## src/rtl/sync_link_pkg.sv

```systemverilog
// Symbol definitions for the serial reset-code link, shared by the sync-board
// transmitter and the backend receiver.
package sync_link_pkg;

    localparam int RST_BITS   = 4;
    localparam int SYM_PERIOD = 4;

    localparam logic [RST_BITS-1:0] RST_IDLE   = 4'b1010;
    localparam logic [RST_BITS-1:0] RST_ACTIVE = 4'b1100;

    typedef enum logic [1:0] {
        HUNT   = 2'd0,
        VERIFY = 2'd1,
        LOCKED = 2'd2
    } link_state_t;

endpackage

```

## src/rtl/rst_code_rx_pulse_stretch.sv

```systemverilog
// Retriggerable countdown that stretches a one-cycle reset strobe into a
// RST_HOLD-cycle reset level.
module pulse_stretch #(
    parameter int RST_HOLD = 16
) (
    input  logic clk_100,
    input  logic rst_n,
    input  logic pulse,
    output logic rst_out
);

    localparam int                CNT_W = $clog2(RST_HOLD + 1);
    localparam logic [CNT_W-1:0] HOLD  = CNT_W'(RST_HOLD);

    logic [CNT_W-1:0] cnt;

    // A new pulse always reloads, so overlapping requests merge into one level.
    always_ff @(posedge clk_100 or negedge rst_n) begin
        if (!rst_n) begin
            cnt <= '0;
        end else if (pulse) begin
            cnt <= HOLD;
        end else if (cnt != '0) begin
            cnt <= cnt - 1'b1;
        end
    end

    assign rst_out = (cnt != '0);

endmodule

```

## src/rtl/rst_code_rx.sv

```systemverilog
// Backend receiver for the serial reset-code line: frame alignment, lock
// tracking, ACTIVE detection and symbol-error accounting.
module rst_code_rx
    import sync_link_pkg::*;
#(
    parameter int LOCK_COUNT  = 8,
    parameter int UNLOCK_ERRS = 4,
    parameter int RST_HOLD    = 16,
    parameter int ERR_W       = 16
) (
    input  logic             clk_100,
    input  logic             rst_n,
    input  logic             m_rst,
    input  logic             clear_err,
    output logic             locked,
    output logic             rst_pulse,
    output logic             rst_out,
    output logic [ERR_W-1:0] err_count,
    output logic [7:0]       active_count
);

    localparam int PH_W   = $clog2(SYM_PERIOD);
    localparam int GOOD_W = $clog2(LOCK_COUNT + 1);
    localparam int RUN_W  = $clog2(UNLOCK_ERRS + 1);

    localparam logic [GOOD_W-1:0] GOOD_LAST = GOOD_W'(LOCK_COUNT - 1);
    localparam logic [RUN_W-1:0]  RUN_LAST  = RUN_W'(UNLOCK_ERRS - 1);
    localparam logic [PH_W-1:0]   HALF_SYM  = PH_W'(SYM_PERIOD / 2);

    function automatic logic [ERR_W-1:0] sat_inc(input logic [ERR_W-1:0] v);
        return (&v) ? v : v + 1'b1;
    endfunction

    link_state_t         state;
    logic                din_q;
    logic [RST_BITS-1:0] win;
    logic [PH_W-1:0]     ph;
    logic [PH_W-1:0]     lock_ph;
    logic [PH_W-1:0]     alt_ph;
    logic [GOOD_W-1:0]   good;
    logic [RUN_W-1:0]    err_run;
    logic                pending;
    logic                is_idle;
    logic                is_active;
    logic                at_bnd;
    logic                at_alt;

    assign is_idle   = (win == RST_IDLE);
    assign is_active = (win == RST_ACTIVE);
    assign alt_ph    = lock_ph + HALF_SYM;
    assign at_bnd    = (ph == lock_ph);
    assign at_alt    = (ph == alt_ph);

    always_ff @(posedge clk_100 or negedge rst_n) begin
        if (!rst_n) begin
            state        <= HUNT;
            din_q        <= 1'b0;
            win          <= '0;
            ph           <= '0;
            lock_ph      <= '0;
            good         <= '0;
            err_run      <= '0;
            pending      <= 1'b0;
            locked       <= 1'b0;
            rst_pulse    <= 1'b0;
            err_count    <= '0;
            active_count <= '0;
        end else begin
            din_q     <= m_rst;
            win       <= {win[RST_BITS-2:0], din_q};
            ph        <= ph + 1'b1;
            rst_pulse <= 1'b0;

            case (state)
                HUNT: begin
                    if (is_idle) begin
                        lock_ph <= ph;
                        good    <= GOOD_W'(1);
                        err_run <= '0;
                        pending <= 1'b0;
                        state   <= VERIFY;
                    end
                end

                VERIFY: begin
                    if (at_bnd) begin
                        if (!is_idle) begin
                            state <= HUNT;
                        end else if (good == GOOD_LAST) begin
                            state  <= LOCKED;
                            locked <= 1'b1;
                        end else begin
                            good <= good + 1'b1;
                        end
                    end
                end

                LOCKED: begin
                    if (at_bnd) begin
                        if (is_idle) begin
                            err_run <= '0;
                        end else if (is_active) begin
                            rst_pulse    <= 1'b1;
                            active_count <= active_count + 8'd1;
                            err_run      <= '0;
                        end else begin
                            pending <= 1'b1;
                        end
                    end else if (at_alt && pending) begin
                        // IDLE also matches two bits off; an ACTIVE here means we
                        // locked on the wrong half of the symbol, so re-centre.
                        pending <= 1'b0;
                        if (is_active) begin
                            lock_ph      <= alt_ph;
                            rst_pulse    <= 1'b1;
                            active_count <= active_count + 8'd1;
                        end else begin
                            err_count <= sat_inc(err_count);
                            if (err_run == RUN_LAST) begin
                                err_run <= '0;
                                locked  <= 1'b0;
                                state   <= HUNT;
                            end else begin
                                err_run <= err_run + 1'b1;
                            end
                        end
                    end
                end

                default: begin
                    state  <= HUNT;
                    locked <= 1'b0;
                end
            endcase

            if (clear_err) begin
                err_count <= '0;
            end
        end
    end

    pulse_stretch #(
        .RST_HOLD(RST_HOLD)
    ) u_stretch (
        .clk_100(clk_100),
        .rst_n  (rst_n),
        .pulse  (rst_pulse),
        .rst_out(rst_out)
    );

endmodule

```

## config.mk

```make
export PLATFORM = ihp-sg13g2
export DESIGN_NAME = rst_code_rx
export DESIGN_NICKNAME = d
export VERILOG_FILES = /design/src/rtl/sync_link_pkg.sv /design/src/rtl/rst_code_rx_pulse_stretch.sv /design/src/rtl/rst_code_rx.sv
export SDC_FILE = /design/constraint.sdc
export NUM_CORES = 1
export LEC_CHECK = 0
export ABC_CLOCK_PERIOD_IN_PS = 2500
export BUFFER_PORTS_ARGS = -buffer_cell sg13g2_buf_2
export CAP_MARGIN = 20
export CORE_ASPECT_RATIO = 0.9
export CORE_MARGIN = 22
export CORE_UTILIZATION = 52
export CTS_CLUSTER_SIZE = 6
export DETAILED_ROUTE_END_ITERATION = 8
export PLACE_DENSITY_LB_ADDON = 0.12
export SYNTH_ARGS = -nofsm -noshare
export SYNTH_HDL_FRONTEND = slang
export SYNTH_HIERARCHICAL = 1
export SYNTH_SLANG_ARGS = --single-unit
```

## constraint.sdc

```tcl
create_clock -name clk_100 -period 2.5 [get_ports clk_100]
set_input_delay 0.25 -clock clk_100 [delete_from_list [all_inputs] [get_ports clk_100]]
set_output_delay 0.25 -clock clk_100 [all_outputs]
set_load 0.05 [all_outputs]
```

## ihp-sg13g2_excerpts/config.mk

```make
# From ihp-sg13g2/config.mk (excerpt)
# A value set with ?= is a default, which the design's own settings replace.
export DONT_USE_CELLS += \
sg13g2_lgcp_1 \
sg13g2_sighold \
sg13g2_slgcp_1 \
sg13g2_dfrbp_2
export MIN_ROUTING_LAYER    ?= Metal2
export MAX_ROUTING_LAYER    ?= Metal5
```

## ihp-sg13g2_excerpts/tech.lef

```lef
# From ihp-sg13g2/lef/sg13g2_tech.lef (excerpt)
LAYER Metal1
  TYPE ROUTING ;
  DIRECTION HORIZONTAL ;
  PITCH 0.42 ;
  WIDTH 0.16 ;
END Metal1
LAYER Metal2
  TYPE ROUTING ;
  DIRECTION VERTICAL ;
  PITCH 0.48 ;
  WIDTH 0.20 ;
END Metal2
LAYER Metal3
  TYPE ROUTING ;
  DIRECTION HORIZONTAL ;
  PITCH 0.42 ;
  WIDTH 0.20 ;
END Metal3
LAYER Metal4
  TYPE ROUTING ;
  DIRECTION VERTICAL ;
  PITCH 0.48 ;
  WIDTH 0.20 ;
END Metal4
LAYER Metal5
  TYPE ROUTING ;
  DIRECTION HORIZONTAL ;
  PITCH 0.42 ;
  WIDTH 0.20 ;
END Metal5
# From ihp-sg13g2/lef/sg13g2_stdcell.lef (excerpt)
SITE CoreSite
  CLASS CORE ;
  SIZE 0.48 BY 3.78 ;
END CoreSite
```

## ihp-sg13g2_excerpts/setRC.tcl

```tcl
# From ihp-sg13g2/setRC.tcl (excerpt)
# Resistance in kohm and capacitance in pF, per um of wire. Final timing uses extracted values instead.
set_layer_rc -layer Metal2 -resistance 2.53519E-03 -capacitance 1.69121E-04
set_layer_rc -layer Metal3 -resistance 1.54329E-03 -capacitance 1.82832E-04
set_layer_rc -layer Metal4 -resistance 6.31424E-04 -capacitance 1.66454E-04
set_layer_rc -layer Metal5 -resistance 6.84051E-04 -capacitance 8.57431E-05
set_wire_rc -signal -resistance 2.07259E-03 -capacitance 1.73072E-04
set_wire_rc -clock -resistance 2.48603E-03 -capacitance 1.44812E-04
```

## ihp-sg13g2_excerpts/cells.lib

```liberty
/* Excerpt of the cell library that the flow read, with its values unchanged. Cells: for some kinds
   of gate, the type with the most instances after synthesis (run 1). It also covers part of the
   worst setup path after layout (run 1). Delay tables are given for some arcs of that path, cut to
   the rows and columns near its slews and loads. Of an arc's conditions, only those that set its
   delay on the path are kept. Further tables are examples, with their first few index points only.
   Everything else is left out. */
/* ihp-sg13g2/lib/sg13g2_stdcell_typ_1p20V_25C.lib */
library (sg13g2_stdcell_typ_1p20V_25C) {
  delay_model : table_lookup;
  capacitive_load_unit (1,pf);
  leakage_power_unit : "1pW";
  time_unit : "1ns";
  voltage_unit : "1V";
  input_threshold_pct_fall : 50;
  input_threshold_pct_rise : 50;
  nom_temperature : 25;
  nom_voltage : 1.2;
  output_threshold_pct_fall : 50;
  output_threshold_pct_rise : 50;
  slew_lower_threshold_pct_fall : 20;
  slew_lower_threshold_pct_rise : 20;
  slew_upper_threshold_pct_fall : 80;
  slew_upper_threshold_pct_rise : 80;
  operating_conditions (sg13g2_stdcell_typ_1p20V_25C) {
    process : 1;
    temperature : 25;
    voltage : 1.2;
  }
  lu_table_template (TIMING_DELAY_7x7ds1) {
    variable_1 : input_net_transition;
    variable_2 : total_output_net_capacitance;
  }
  power_lut_template (passive_POWER_7x1ds1) {
    variable_1 : input_transition_time;
  }
  cell (sg13g2_a21oi_1) {
    area : 9.072;
    cell_leakage_power : 114.477;
    pin (Y) {
      direction : "output";
      function : "!((A1*A2)+B1)";
    }
    pin (A1) {
      direction : "input";
      capacitance : 0.00301392;
    }
    pin (A2) {
      direction : "input";
      capacitance : 0.00304949;
    }
    pin (B1) {
      direction : "input";
      capacitance : 0.00287829;
    }
  }
  cell (sg13g2_buf_1) {
    area : 7.2576;
    pin (X) {
      direction : "output";
      function : "A";
      timing () {
        related_pin : "A";
        timing_sense : positive_unate;
        timing_type : combinational;
        cell_fall (TIMING_DELAY_7x7ds1) {
          index_1 ("0.0186, 0.0966, 0.174");
          index_2 ("0.0234, 0.039");
          values ( \
            "0.107891, 0.142774", \
            "0.142136, 0.177085", \
            "0.163464, 0.198522" \
          );
        }
      }
    }
    pin (A) {
      direction : "input";
      capacitance : 0.00226339;
    }
  }
  cell (sg13g2_dfrbpq_1) {
    area : 48.9888;
    cell_leakage_power : 510.516;
    pin (Q) {
      direction : "output";
      function : "IQ";
      timing () {
        related_pin : "CLK";
        timing_sense : non_unate;
        timing_type : rising_edge;
        cell_fall (TIMING_DELAY_7x7ds1) {
          index_1 ("0.0186, 0.0966");
          index_2 ("0.0234, 0.039");
          values ( \
            "0.209118, 0.243731", \
            "0.246853, 0.281603" \
          );
        }
      }
    }
    pin (CLK) {
      direction : "input";
      capacitance : 0.00276968;
      internal_power () {
        rise_power (passive_POWER_7x1ds1) {
          index_1 ("0.0186, 0.0966");
          values ( \
            "0.0110468, 0.0106605" \
          );
        }
      }
    }
    pin (D) {
      direction : "input";
      capacitance : 0.00141962;
    }
    pin (RESET_B) {
      direction : "input";
      capacitance : 0.00508666;
    }
    ff (IQ,IQN) {
      clear : "RESET_B'";
      clocked_on : "CLK";
      next_state : "D";
    }
  }
  cell (sg13g2_mux2_1) {
    area : 18.144;
    cell_leakage_power : 246.339;
    pin (X) {
      direction : "output";
      function : "(!S*A0)+(S*A1)";
      timing () {
        related_pin : "S";
        timing_sense : negative_unate;
        timing_type : combinational;
        when : "(A0 * !A1)";
        cell_fall (TIMING_DELAY_7x7ds1) {
          index_1 ("0.0966, 0.174");
          index_2 ("0.001, 0.0234, 0.039");
          values ( \
            "0.171992, 0.237997, 0.274246", \
            "0.193266, 0.259153, 0.295551" \
          );
        }
      }
    }
    pin (A0) {
      direction : "input";
      capacitance : 0.00278055;
    }
    pin (A1) {
      direction : "input";
      capacitance : 0.00288461;
    }
    pin (S) {
      direction : "input";
      capacitance : 0.00505031;
    }
  }
  cell (sg13g2_nand2_1) {
    area : 7.2576;
    cell_leakage_power : 81.2456;
    pin (Y) {
      direction : "output";
      function : "!(A*B)";
    }
    pin (A) {
      direction : "input";
      capacitance : 0.00288593;
    }
    pin (B) {
      direction : "input";
      capacitance : 0.00297812;
    }
  }
  cell (sg13g2_nand2_2) {
    area : 10.8864;
    pin (Y) {
      direction : "output";
      function : "!(A*B)";
      timing () {
        related_pin : "A";
        timing_sense : negative_unate;
        timing_type : combinational;
        cell_fall (TIMING_DELAY_7x7ds1) {
          index_1 ("0.174, 0.3294, 0.6408");
          index_2 ("0.001, 0.0468");
          values ( \
            "0.0604594, 0.205843", \
            "0.0763355, 0.262417", \
            "0.099341, 0.346731" \
          );
        }
      }
    }
    pin (A) {
      direction : "input";
      capacitance : 0.00559162;
    }
    pin (B) {
      direction : "input";
      capacitance : 0.00571313;
    }
  }
  cell (sg13g2_nor2_1) {
    area : 7.2576;
    cell_leakage_power : 82.9235;
    pin (Y) {
      direction : "output";
      function : "!(A+B)";
    }
    pin (A) {
      direction : "input";
      capacitance : 0.00304068;
    }
    pin (B) {
      direction : "input";
      capacitance : 0.00291906;
    }
  }
  cell (sg13g2_xnor2_1) {
    area : 14.5152;
    pin (Y) {
      direction : "output";
      function : "!(A^B)";
      timing () {
        related_pin : "A";
        timing_sense : positive_unate;
        timing_type : combinational;
        when : "B";
        cell_fall (TIMING_DELAY_7x7ds1) {
          index_1 ("0.0186, 0.0966");
          index_2 ("0.001, 0.0234, 0.039");
          values ( \
            "0.071193, 0.16795, 0.232227", \
            "0.106734, 0.203694, 0.26812" \
          );
        }
      }
    }
    pin (A) {
      direction : "input";
      capacitance : 0.00562179;
    }
    pin (B) {
      direction : "input";
      capacitance : 0.00508831;
    }
  }
}
```

# Cells and area after synthesis (run 1), for the excerpt's cell types
[synth_cell_usage] cell_type="dfrbpq_1" count=50 total_area_um2=2449.4
[synth_cell_usage] cell_type="nor2_1" count=26 total_area_um2=188.7
[synth_cell_usage] cell_type="nand2_1" count=19 total_area_um2=137.9
[synth_cell_usage] cell_type="mux2_1" count=15 total_area_um2=272.2
[synth_cell_usage] cell_type="a21oi_1" count=12 total_area_um2=108.9
[synth_cell_usage] cell_type="xnor2_1" count=6 total_area_um2=87.1
[synth_cell_usage] cell_type="buf_1" count=2 total_area_um2=14.5
[synth_cell_usage] cell_type="nand2_2" count=1 total_area_um2=10.9
[synth_cell_usage] cell_type="other types (27)" count=136 total_area_um2=1416.9
[synth_cell_usage] cell_type="all cells" count=267 total_area_um2=4686.4

# Slew, load and delay along the final worst setup path (run 1)
# Loads are pin plus wire capacitance. Wire resistance can move a delay away from a plain table lookup.
[layout_launch] path_type="reg2reg" launch_clk_at_ns=0.2277
[layout_arcs] cell_type="dfrbpq_1" arc="CLK -> Q" edge_in_out="rise -> fall" wire_delay_in_ns=0.0000 input_transition_ns=0.0476 fanout=4 output_load_pF=0.0240 arc_delay_ns=0.2242
[layout_arcs] cell_type="xnor2_1" arc="A -> Y" edge_in_out="fall -> fall" wire_delay_in_ns=0.0003 input_transition_ns=0.0794 fanout=4 output_load_pF=0.0184 arc_delay_ns=0.1740
[layout_arcs] cell_type="nor3_2" arc="B -> Y" edge_in_out="fall -> rise" wire_delay_in_ns=0.0001 input_transition_ns=0.1271 fanout=5 output_load_pF=0.0256 arc_delay_ns=0.2097
[layout_arcs] cell_type="nand2_2" arc="A -> Y" edge_in_out="rise -> fall" wire_delay_in_ns=0.0004 input_transition_ns=0.1955 fanout=8 output_load_pF=0.0369 arc_delay_ns=0.1806
[layout_arcs] cell_type="buf_1" arc="A -> X" edge_in_out="fall -> fall" wire_delay_in_ns=0.0006 input_transition_ns=0.1559 fanout=7 output_load_pF=0.0289 arc_delay_ns=0.1706
[layout_arcs] cell_type="nor4_1" arc="C -> Y" edge_in_out="fall -> rise" wire_delay_in_ns=0.0003 input_transition_ns=0.0963 fanout=1 output_load_pF=0.0061 arc_delay_ns=0.1824
[layout_arcs] cell_type="mux2_1" arc="S -> X" edge_in_out="rise -> fall" wire_delay_in_ns=0.0000 input_transition_ns=0.1714 fanout=1 output_load_pF=0.0022 arc_delay_ns=0.1960
[layout_capture] arrival_ns=1.5669 required_time_ns=2.6174 path_slack_ns=1.0505

==> out/metrics.cfg, run 1 <==
[sta]
drv_fanout=0
fin_setup_tns_ns=0
worst_pin_slew_ns=0.5992
fin_worst_skew_ns=0.004927
rsz0062_at_grt=no
setup_viol=0
fin_crit_sh_pct=57.98
finalHoldViolations=0
finalCriticalPeriod_ns=1.449
max_freq_ghz=0.6899
slew_violations=0
slew_headroom_pct=76.10

[cells_and_area]
area_growth_pct=9.485
nets=320
antenna-diode-count=0
drive_gt1_share_pct=15.00

[floorplan]
rows=23
core_um2=8680
die-width_um=144.1
taps=0
io_pins=31
die_area_um2=19310
start_util_pct=53.99
die_h_um=134.1

[route]
vias=2013
post-route-drc-count=0
initialDrtViolationCount=115
wl_um=7429
viasPerCell=6.291
final_antenna_net_count=0
wl_per_cell_um=23.22
drt_pass1_iterations=4

[clock_network]
path_clk_slew_ns=0.05
htreeDepth=3
insertion_delay_ns=0.23
cts_resized=0
cts.sinks=50
cts_tree=built
cts-root-to-sink-buffers=2
cts.hold.buffers_added=0
numCtsBuffers=9
cts_root_buf=buf_4
cts_setup_buffers=0

[grt]
grt_max_degree=9
track_usage_pct=5.441
grt_pass1_wl_um=11990
antenna_found_initial=0
overflow=0
use_metal4_pct=0
metal3_usage_pct=8.630
grt_pass1_vias=2007
grt_use_metal2_pct=13.87
busiest_layer=Metal2

[yosys]
syn_inst=267
synth-seq-cells=50
yosys-top-cells-count=50 x dfrbpq_1, 26 x nor2_1, 19 x nand2_1, 16 x nor2b_1, 16 x nor3_1
syn_area_per_cell_um2=17.55
synthFlopType=dfrbpq_1
syn_area_um2=4687
yosysMostFrequentCell=dfrbpq_1
synth_nets=271
post_synth_num_cell_types=35
yosysWarnings=4
yosys.area.top_type=dfrbpq_1
synth.area.top_cells=dfrbpq_1 52%, mux2_1 5.8%, nor2_1 4.0%
ys_seq_area_share_pct=52.27
synthDominantCellAreaShare_pct=52.27

[worst_setup_path]
end_kind=flop
cp.required_ns=2.62
slowest_delay_ns=0.22
crit_family=simple AND/OR/NAND/NOR gates
slowest_stage=dfrbpq_1
worst-path-max-fanout=8
cp.arrival_ns=1.57
ff2ff_setup_slack_ns=1.05
crit_chain=xnor2_1, nor3_2, nand2_2, buf_1, nor4_1, mux2_1
path_class=reg -> reg
start_kind=flop
cp_num_buf_inv=1

[power_and_ir_drop]
leakagePower_nw=246.2
switching_share_pct=16.97
power_frac_comb_pct=6.9
p_clk_share_pct=20.0
p_sw_mw=0.2664
total_power_mw=1.570
seqPwrFrac_pct=73.0
peakVddDrop_mv=2.526
p_int_mw=1.303
p_per_area_nw_per_um2=305.9

[flow_run]
maxCapViolCount=0

[run_status]
status=finished, final reports clean

[placed_design]
io_buffers=30
hpwl_um=5640
place_congestion=0.5016

[hold_path]
hold_class=in -> reg

## kinds of logic (layout without fill, tap and decap cells)
group	count (synthesis)	count (layout)	share of synthesized area, %
AOI/OAI and AO/OA	32	32	7.004
and+or+nand+nor	137	137	27.06
buffers and inverters	19	72	3.523
muxes	15	15	5.807
xor gates and xnor gates	14	14	4.336
DFF	50	50	52.27
## layout make-up
class / count / area [um2]
sequential: 50 / 2449
fill: 452 / 3549
timing repair buffer: 45 / 381.0
inverter: 12 / 65.32
clock buffer: 9 / 130.6
clock inverter: 6 / 32.66
multi-input combinational: 198 / 2072
## placed cells by master (no fill, tap or decap), drive strengths merged, types with 4 or more instances in the layout
master	n
a21o	4
a21oi	13
a22oi	4
buf	54
dfrbpq	50
inv	18
mux2	15
nand2	20
nand2b	7
nand3	15
nand4	9
nor2	27
nor2b	16
nor3	19
nor4	6
o21ai	9
or2	4
xnor2	6
xor2	8
## power groups by stage
stage               Clock (mW)  Sequential, mW  Combinational (mW)
detailed placement           0            1.16               0.108
finish                   0.314            1.15               0.109
floorplan                    0            1.16              0.0798
global placement             0            1.16               0.107
CTS                      0.325            1.15               0.108
global route             0.354            1.15               0.121
## routing by layer
| layer | vias to the layer above | routed length [um] |
|---|---|---|
| Metal4 | 0 | 91 |
| Metal3 | 25 | 3220 |
| Metal2 | 909 | 4116 |
| Metal5 | - | 0 |
| Metal1 | 1079 | - |
## per-stage QoR
| step | hold slack, ns | util [%] | setup slack [ns] | cells | cell area, um2 |
|---|---|---|---|---|---|
| 3_3_place_gp | 0.1851 | 57.23 | 1.141 | 305 | 4968 |
| 2_1_floorplan | 0.1836 | - | 1.106 | 267 | 4687 |
| 6_report | 0.1060 | 59.11 | 1.051 | 320 | 5131 |
| 5_1_grt | 0.06432 | 59.11 | 0.9593 | 320 | 5131 |
| 3_5_place_dp | 0.1866 | 57.23 | 1.068 | 305 | 4968 |
| 4_1_cts | 0.08948 | 59.11 | 1.046 | 320 | 5131 |
## path summary, 6_finish.rpt
check	startpoint	to	cells past startpoint
min	m_rst	din_q	1
max	lock_ph[1]	err_count[5]	6
min reg2reg	din_q	win[0]	0
min in group asynchronous	rst_n	active_count[2]	1
max in group asynchronous	rst_n	din_q	3
max reg2reg	lock_ph[1]	err_count[5]	6
## registers in the layout, indices dropped and copies added, names as in the netlist
register and count:
locked 1, win 4, u_stretch/cnt 5, ph 2, pending 1, err_count 16, err_run 3, good 4
lock_ph 2, state 2, rst_pulse 1, active_count 8, din_q 1
Power figures use the tool's default switching activity.
==> inputs of run 2 (changes only) <==
--- a/config.mk
+++ b/config.mk
@@ -5,7 +5,7 @@
 export SDC_FILE = /design/constraint.sdc
 export NUM_CORES = 1
 export LEC_CHECK = 0
-export ABC_CLOCK_PERIOD_IN_PS = 2500
+export ABC_CLOCK_PERIOD_IN_PS = 1200
 export BUFFER_PORTS_ARGS = -buffer_cell sg13g2_buf_2
 export CAP_MARGIN = 20
 export CORE_ASPECT_RATIO = 0.9
==> constraint.sdc (replaced) <==
create_clock -name clk_100 -period 1.2 [get_ports clk_100]
set_input_delay 0.12 -clock clk_100 [delete_from_list [all_inputs] [get_ports clk_100]]
set_output_delay 0.12 -clock clk_100 [all_outputs]
set_load 0.05 [all_outputs]
==> out/metrics.cfg, run 2 (synthesis gave the netlist of run 1 again) <==
[worst_setup_path]
worst-path-max-fanout=7  ; -1
path_class=reg -> reg
cp.required_ns=1.32  ; -1.30 ns
critPathLaunch=err_count[5]
slowest_delay_ns=0.20  ; -0.02 ns
worst_r2r_startpoint=err_count[5]
crit_chain=nand4_1, or2_2, nor3_2, buf_2, buf_8, nor4_2, mux2_1
slowest_stage=dfrbpq_2
ff2ff_setup_slack_ns=0.04  ; -1.01 ns
cp_num_buf_inv=2  ; +1
worst_r2r_endpoint=err_count[4]
cp_num_cells=7  ; +1
crit_family=simple AND/OR/NAND/NOR gates
end_kind=flop
rr_worst_depth=7  ; +1
start_kind=flop
cp.arrival_ns=1.28  ; -0.29 ns

[grt]
grt_use_metal2_pct=15.23  ; +1.4 points
track_usage_pct=6.070  ; +0.63 points
grt_max_degree=9  ; unchanged
busiest_layer=Metal2
metal3_usage_pct=9.684  ; +1.1 points
antenna_found_initial=0  ; unchanged
overflow=0  ; unchanged
grt_pass1_wl_um=13440  ; +12%
grt_pass1_vias=2250  ; +12%
use_metal4_pct=0.1725  ; +0.17 points

[floorplan]
core_um2=8680  ; unchanged
die_h_um=134.1  ; unchanged
die-width_um=144.1  ; unchanged
start_util_pct=53.99  ; unchanged
io_pins=31  ; unchanged
taps=0  ; unchanged
rows=23  ; unchanged
die_area_um2=19310  ; unchanged

[clock_network]
path_clk_slew_ns=0.05  ; about the same
cts_root_buf=buf_4
htreeDepth=3  ; unchanged
cts.sinks=50  ; unchanged
insertion_delay_ns=0.23  ; about the same
numCtsBuffers=9  ; unchanged
cts-root-to-sink-buffers=2  ; unchanged
cts_tree=built

[sta]
worst_slack_ns=0.03732  ; -1.013 ns
worst_pin_slew_ns=0.2348  ; -0.3644 ns
slew_headroom_pct=90.64  ; +15 points
slew_violations=0  ; unchanged
fin_crit_sh_pct=96.89  ; +39 points
fin_worst_skew_ns=0.008057  ; +0.003130 ns
fin_setup_tns_ns=0  ; unchanged
max_freq_ghz=0.8601  ; +25%
rsz0062_at_grt=yes
setup_viol=0  ; unchanged
finalHoldViolations=0  ; unchanged
finalCriticalPeriod_ns=1.163  ; -0.2868 ns
hold_slack_ns=0.1262  ; +0.02026 ns
drv_fanout=0  ; unchanged

[route]
vias=2241  ; +11%
viasPerCell=6.073  ; -3.5%
final_antenna_net_count=0  ; unchanged
wl_um=8603  ; +16%
drt_pass1_iterations=4  ; unchanged
initialDrtViolationCount=113  ; -1.7%
post-route-drc-count=0  ; unchanged
wl_per_cell_um=23.31  ; +0.43%

[power_and_ir_drop]
total_power_mw=3.362  ; +110%
p_int_mw=2.769  ; +110%
seqPwrFrac_pct=70.9  ; -2.1 points
power_frac_comb_pct=9.0  ; +2.1 points
p_clk_share_pct=20.1  ; about the same
p_per_area_nw_per_um2=592.7  ; +94%
leakagePower_nw=212.7  ; -14%
switching_share_pct=17.62  ; +0.65 points
peakVddDrop_mv=6.613  ; +160%
p_sw_mw=0.5923  ; +120%

[cells_and_area]
mostFrequentLayoutCell=buf_1
top_register=err_count
biggestRegsByFlops=err_count (16), active_count (8), u_stretch/cnt (5)
area_growth_pct=21.02
antenna-diode-count=0  ; unchanged
final_cell_mix=49 x buf_1, 42 x buf_2, 36 x dfrbpq_1, 24 x nor2_1
regArea_um2=2475  ; +1.0%
largest_reg_flops=16  ; unchanged
drive_gt1_share_pct=24.39  ; +9.4 points
n_fill_cell=456  ; +0.88%
multiInputGateArea_um2=2168  ; +4.6%
nets=368  ; +15%

[placed_design]
place_congestion=0.5018  ; about the same
pre_cts_ws_ns=0.02519  ; -1.042 ns
hpwl_um=6205  ; +10%
io_buffers=30  ; unchanged

[flow_run]
maxCapViolCount=0  ; unchanged

[hold_path]
hold_class=in -> async

[run_status]
status=finished, final reports clean

-- run 2: cell types whose count changed in the layout (fill, tap and decap cells not counted), moves of 4 or more --
cell,previous run,this run
dfrbpq_1,50,36
buf_1,15,49
nor3_1,16,12
nor4_2,0,4
nor4_1,6,2
dfrbpq_2,0,14
buf_2,30,42
nor3_2,3,7
-- run 2: area by class of cell --
type | count | area share [%]
inverter | 12 | 1.152
multi-input combinational | 198 | 38.23
clock buffer | 10 | 2.431
timing repair buffer | 93 | 13.98
clock inverter | 6 | 0.5758
sequential | 50 | 43.63
-- run 2: worst register-to-register path: cells and delay by family (launching register included) --
kind | cells | stage delay, ns
and+or+nand+nor | 4 | 0.51
buffers and inverters | 2 | 0.22
DFF | 1 | 0.20
muxes | 1 | 0.13
-- run 2: how the worst max path moves through the flow --
stage                      end
6_report          err_count[4]
5_1_grt             lock_ph[1]
4_1_cts        active_count[5]
3_5_place_dp     err_count[11]
3_3_place_gp      err_count[5]
2_1_floorplan     err_count[3]
-- run 2: repair_timing --
item                                   4_1_cts  5_1_grt
setup buffers                                0       11
setup endpoints to repair                    2       27
gates resized for setup                      2       23
pin swaps                                    0       15
endpoints found under the hold margin        1        0
hold buffers                                 1        0
-- run 2: per-stage QoR --
| stage | utilization [%] | cells | cell area [um2] |
|---|---|---|---|
| finish | 65.34 | 369 | 5672 |
| global route | 65.34 | 369 | 5672 |
| CTS | 63.19 | 359 | 5485 |
| detailed placement | 60.87 | 342 | 5284 |
| global placement | 60.87 | 342 | 5284 |
| floorplan | - | 267 | 4707 |
-- run 2: power groups by stage --
stage | Combinational (mW) | Clock, mW | Sequential, mW
3_3_place_gp | 0.270 | 0 | 2.41
6_report | 0.302 | 0.677 | 2.38
4_1_cts | 0.280 | 0.695 | 2.38
3_5_place_dp | 0.275 | 0 | 2.41
5_1_grt | 0.341 | 0.760 | 2.39
2_1_floorplan | 0.166 | 0 | 2.41
-- run 2: layer usage --
layer | share of wire [%] | wire length [um]
Metal2 | 55 | 4689
Metal3 | 43 | 3696
Metal4 | 2.5 | 212
Metal5 | 0.046 | 4
==> inputs of run 3 (changes only) <==
--- a/config.mk
+++ b/config.mk
@@ -5,15 +5,15 @@
 export SDC_FILE = /design/constraint.sdc
 export NUM_CORES = 1
 export LEC_CHECK = 0
-export ABC_CLOCK_PERIOD_IN_PS = 1200
+export ABC_CLOCK_PERIOD_IN_PS = 1100
 export BUFFER_PORTS_ARGS = -buffer_cell sg13g2_buf_2
 export CAP_MARGIN = 20
-export CORE_ASPECT_RATIO = 0.9
 export CORE_MARGIN = 22
 export CORE_UTILIZATION = 52
 export CTS_CLUSTER_SIZE = 6
 export DETAILED_ROUTE_END_ITERATION = 8
 export PLACE_DENSITY_LB_ADDON = 0.12
+export SLEW_MARGIN = 15
 export SYNTH_ARGS = -nofsm -noshare
 export SYNTH_HDL_FRONTEND = slang
 export SYNTH_HIERARCHICAL = 1
==> constraint.sdc (replaced) <==
create_clock -name clk_100 -period 1.1 [get_ports clk_100]
set_input_delay 0.11 -clock clk_100 [delete_from_list [all_inputs] [get_ports clk_100]]
set_output_delay 0.11 -clock clk_100 [all_outputs]
set_load 0.05 [all_outputs]
==> out/metrics.cfg, run 3 (synthesis gave the netlist of run 1 again) <==
[worst_setup_path]
worst_r2r_endpoint=err_count[13]
cp.required_ns=1.21  ; -0.11 ns
end_kind=flop
start_kind=flop
cp.arrival_ns=1.27  ; about the same
path_class=reg -> reg
worst-path-max-fanout=8  ; +1
ff2ff_setup_slack_ns=-0.06  ; -0.10 ns
worst_r2r_startpoint=lock_ph[1]
rr_worst_depth=8  ; +1
critPathLaunch=lock_ph[1]

[route]
initialDrtViolationCount=167  ; +48%
wl_per_cell_um=22.05  ; -5.4%
wl_um=8730  ; +1.5%
post-route-drc-count=0  ; unchanged
vias=2306  ; +2.9%
final_antenna_net_count=0  ; unchanged
drt_pass1_iterations=4  ; unchanged
viasPerCell=5.823  ; -4.1%

[placed_design]
place_congestion=0.4977  ; -0.82%
dp_cells=356  ; +4.1%
hpwl_um=6378  ; +2.8%
io_buffers=30  ; unchanged

[sta]
fin_worst_skew_ns=0.01052  ; +0.002460 ns
fin_crit_sh_pct=105.4  ; +8.5 points
setup_viol=17  ; +17
finalHoldViolations=0  ; unchanged
rsz0062_at_grt=yes
slew_violations=0  ; unchanged
finalCriticalPeriod_ns=1.159  ; -0.003310 ns
worst_pin_slew_ns=0.1994  ; -0.03534 ns
max_freq_ghz=0.8625  ; +0.29%
drv_fanout=0  ; unchanged
worst_slack_ns=-0.05937  ; -0.09669 ns
slew_headroom_pct=92.05  ; +1.4 points
hold_slack_ns=0.1308  ; +0.004594 ns

[grt]
grt_pass1_vias=2361  ; +4.9%
grt_pass1_wl_um=13990  ; +4.1%
overflow=0  ; unchanged
antenna_found_initial=0  ; unchanged
track_usage_pct=6.302  ; +0.23 points
grt_max_degree=9  ; unchanged

[clock_network]
cts_root_buf=buf_4
numCtsBuffers=9  ; unchanged
cts-root-to-sink-buffers=2  ; unchanged
cts.sinks=50  ; unchanged
insertion_delay_ns=0.23  ; about the same
path_clk_slew_ns=0.05  ; about the same
cts_tree=built
htreeDepth=3  ; unchanged

[floorplan]
rows=24  ; +4.3%
core_um2=8578  ; -1.2%
die-width_um=138.9  ; -3.6%
die_area_um2=19300  ; about the same
die_h_um=138.9  ; +3.6%
taps=0  ; unchanged
io_pins=31  ; unchanged
start_util_pct=54.63  ; +0.64 points

[cells_and_area]
top_register=err_count
antenna-diode-count=0  ; unchanged
drive_gt1_share_pct=29.55  ; +5.2 points
finalNonFillerCells=396  ; +7.3%
largest_reg_flops=16  ; unchanged
nets=395  ; +7.3%
mostFrequentLayoutCell=buf_1
area_growth_pct=29.42
final_cell_mix=60 x buf_1, 50 x buf_2, 35 x dfrbpq_1, 25 x nor2_1, 18 x inv_1
biggestRegsByFlops=err_count (16), active_count (8), u_stretch/cnt (5)
utilization_pct=70.71  ; +5.4 points

[power_and_ir_drop]
total_power_mw=3.762  ; +12%
leakagePower_nw=192.0  ; -9.7%
p_per_area_nw_per_um2=620.2  ; +4.6%
peakVddDrop_mv=6.881  ; +4.0%

[flow_run]
maxCapViolCount=0  ; unchanged

[run_status]
status=finished with violations
violations=setup timing

[hold_path]
hold_class=in -> async

-- run 3: repair_timing --
action                                  CTS  global route
resized for setup                        28            19
pin swaps                                14            41
setup buffers                            10            14
endpoints found under the setup margin   25            35
endpoints found under the hold margin     1             0
hold buffers                              1             0
-- run 3: cell type report --
cell class,instances,area [um2]
fillers,405,2513
flip-flops and latches,50,2477
multi-input cells,198,2237
repair buffers,120,1116
clock buffers,10,137.9
inverters,12,65.32
clock inverters,6,32.66
-- run 3: layer usage --
metal / vias up / track usage, % / wire length (um)
Metal2: 1018 / 16.43 / 4829
Metal1: 1229 / - / -
Metal4: 3 / 0 / 263
Metal3: 56 / 9.614 / 3595
Metal5: - / 0 / 41
-- run 3: worst max path at each step --
| stage | endpoint | slack (ns) | cells past startpoint |
|---|---|---|---|
| 2_1_floorplan | err_count[3] | -0.15 | 6 |
| 3_3_place_gp | good[0] | -0.02 | 7 |
| 3_5_place_dp | err_count[2] | -0.05 | 6 |
| 4_1_cts | err_count[5] | -0.007 | 7 |
| 5_1_grt | err_count[9] | -0.12 | 8 |
| 6_report | err_count[13] | -0.06 | 8 |
-- run 3: power by group --
group | internal (mW) | total (mW) | switching [mW]
Combinational | 0.205 | 0.429 | 0.223
Clock | 0.328 | 0.731 | 0.402
Sequential | 2.56 | 2.60 | 0.0466
-- run 3: per-stage QoR --
| stage | worst slack [ns] | TNS (ns) | instance area, um2 |
|---|---|---|---|
| 3_5_place_dp | -0.05481 | -0.4330 | 5414 |
| 4_1_cts | -0.006707 | -0.01103 | 5911 |
| 3_3_place_gp | -0.01555 | -0.1008 | 5414 |
| 5_1_grt | -0.1206 | -2.236 | 6066 |
| 6_report | -0.05937 | -0.5182 | 6066 |
| 2_1_floorplan | -0.1522 | -1.645 | 4717 |
-- run 3: worst max-delay path, stage by stage (launching register included) --
cell and delay, ns:
dfrbpq_2 0.20, xnor2_1 0.11, buf_1 0.09, nor3_2 0.11, nand2_2 0.07, buf_8 0.10
buf_8 0.08, nor3_2 0.10, mux2_1 0.18
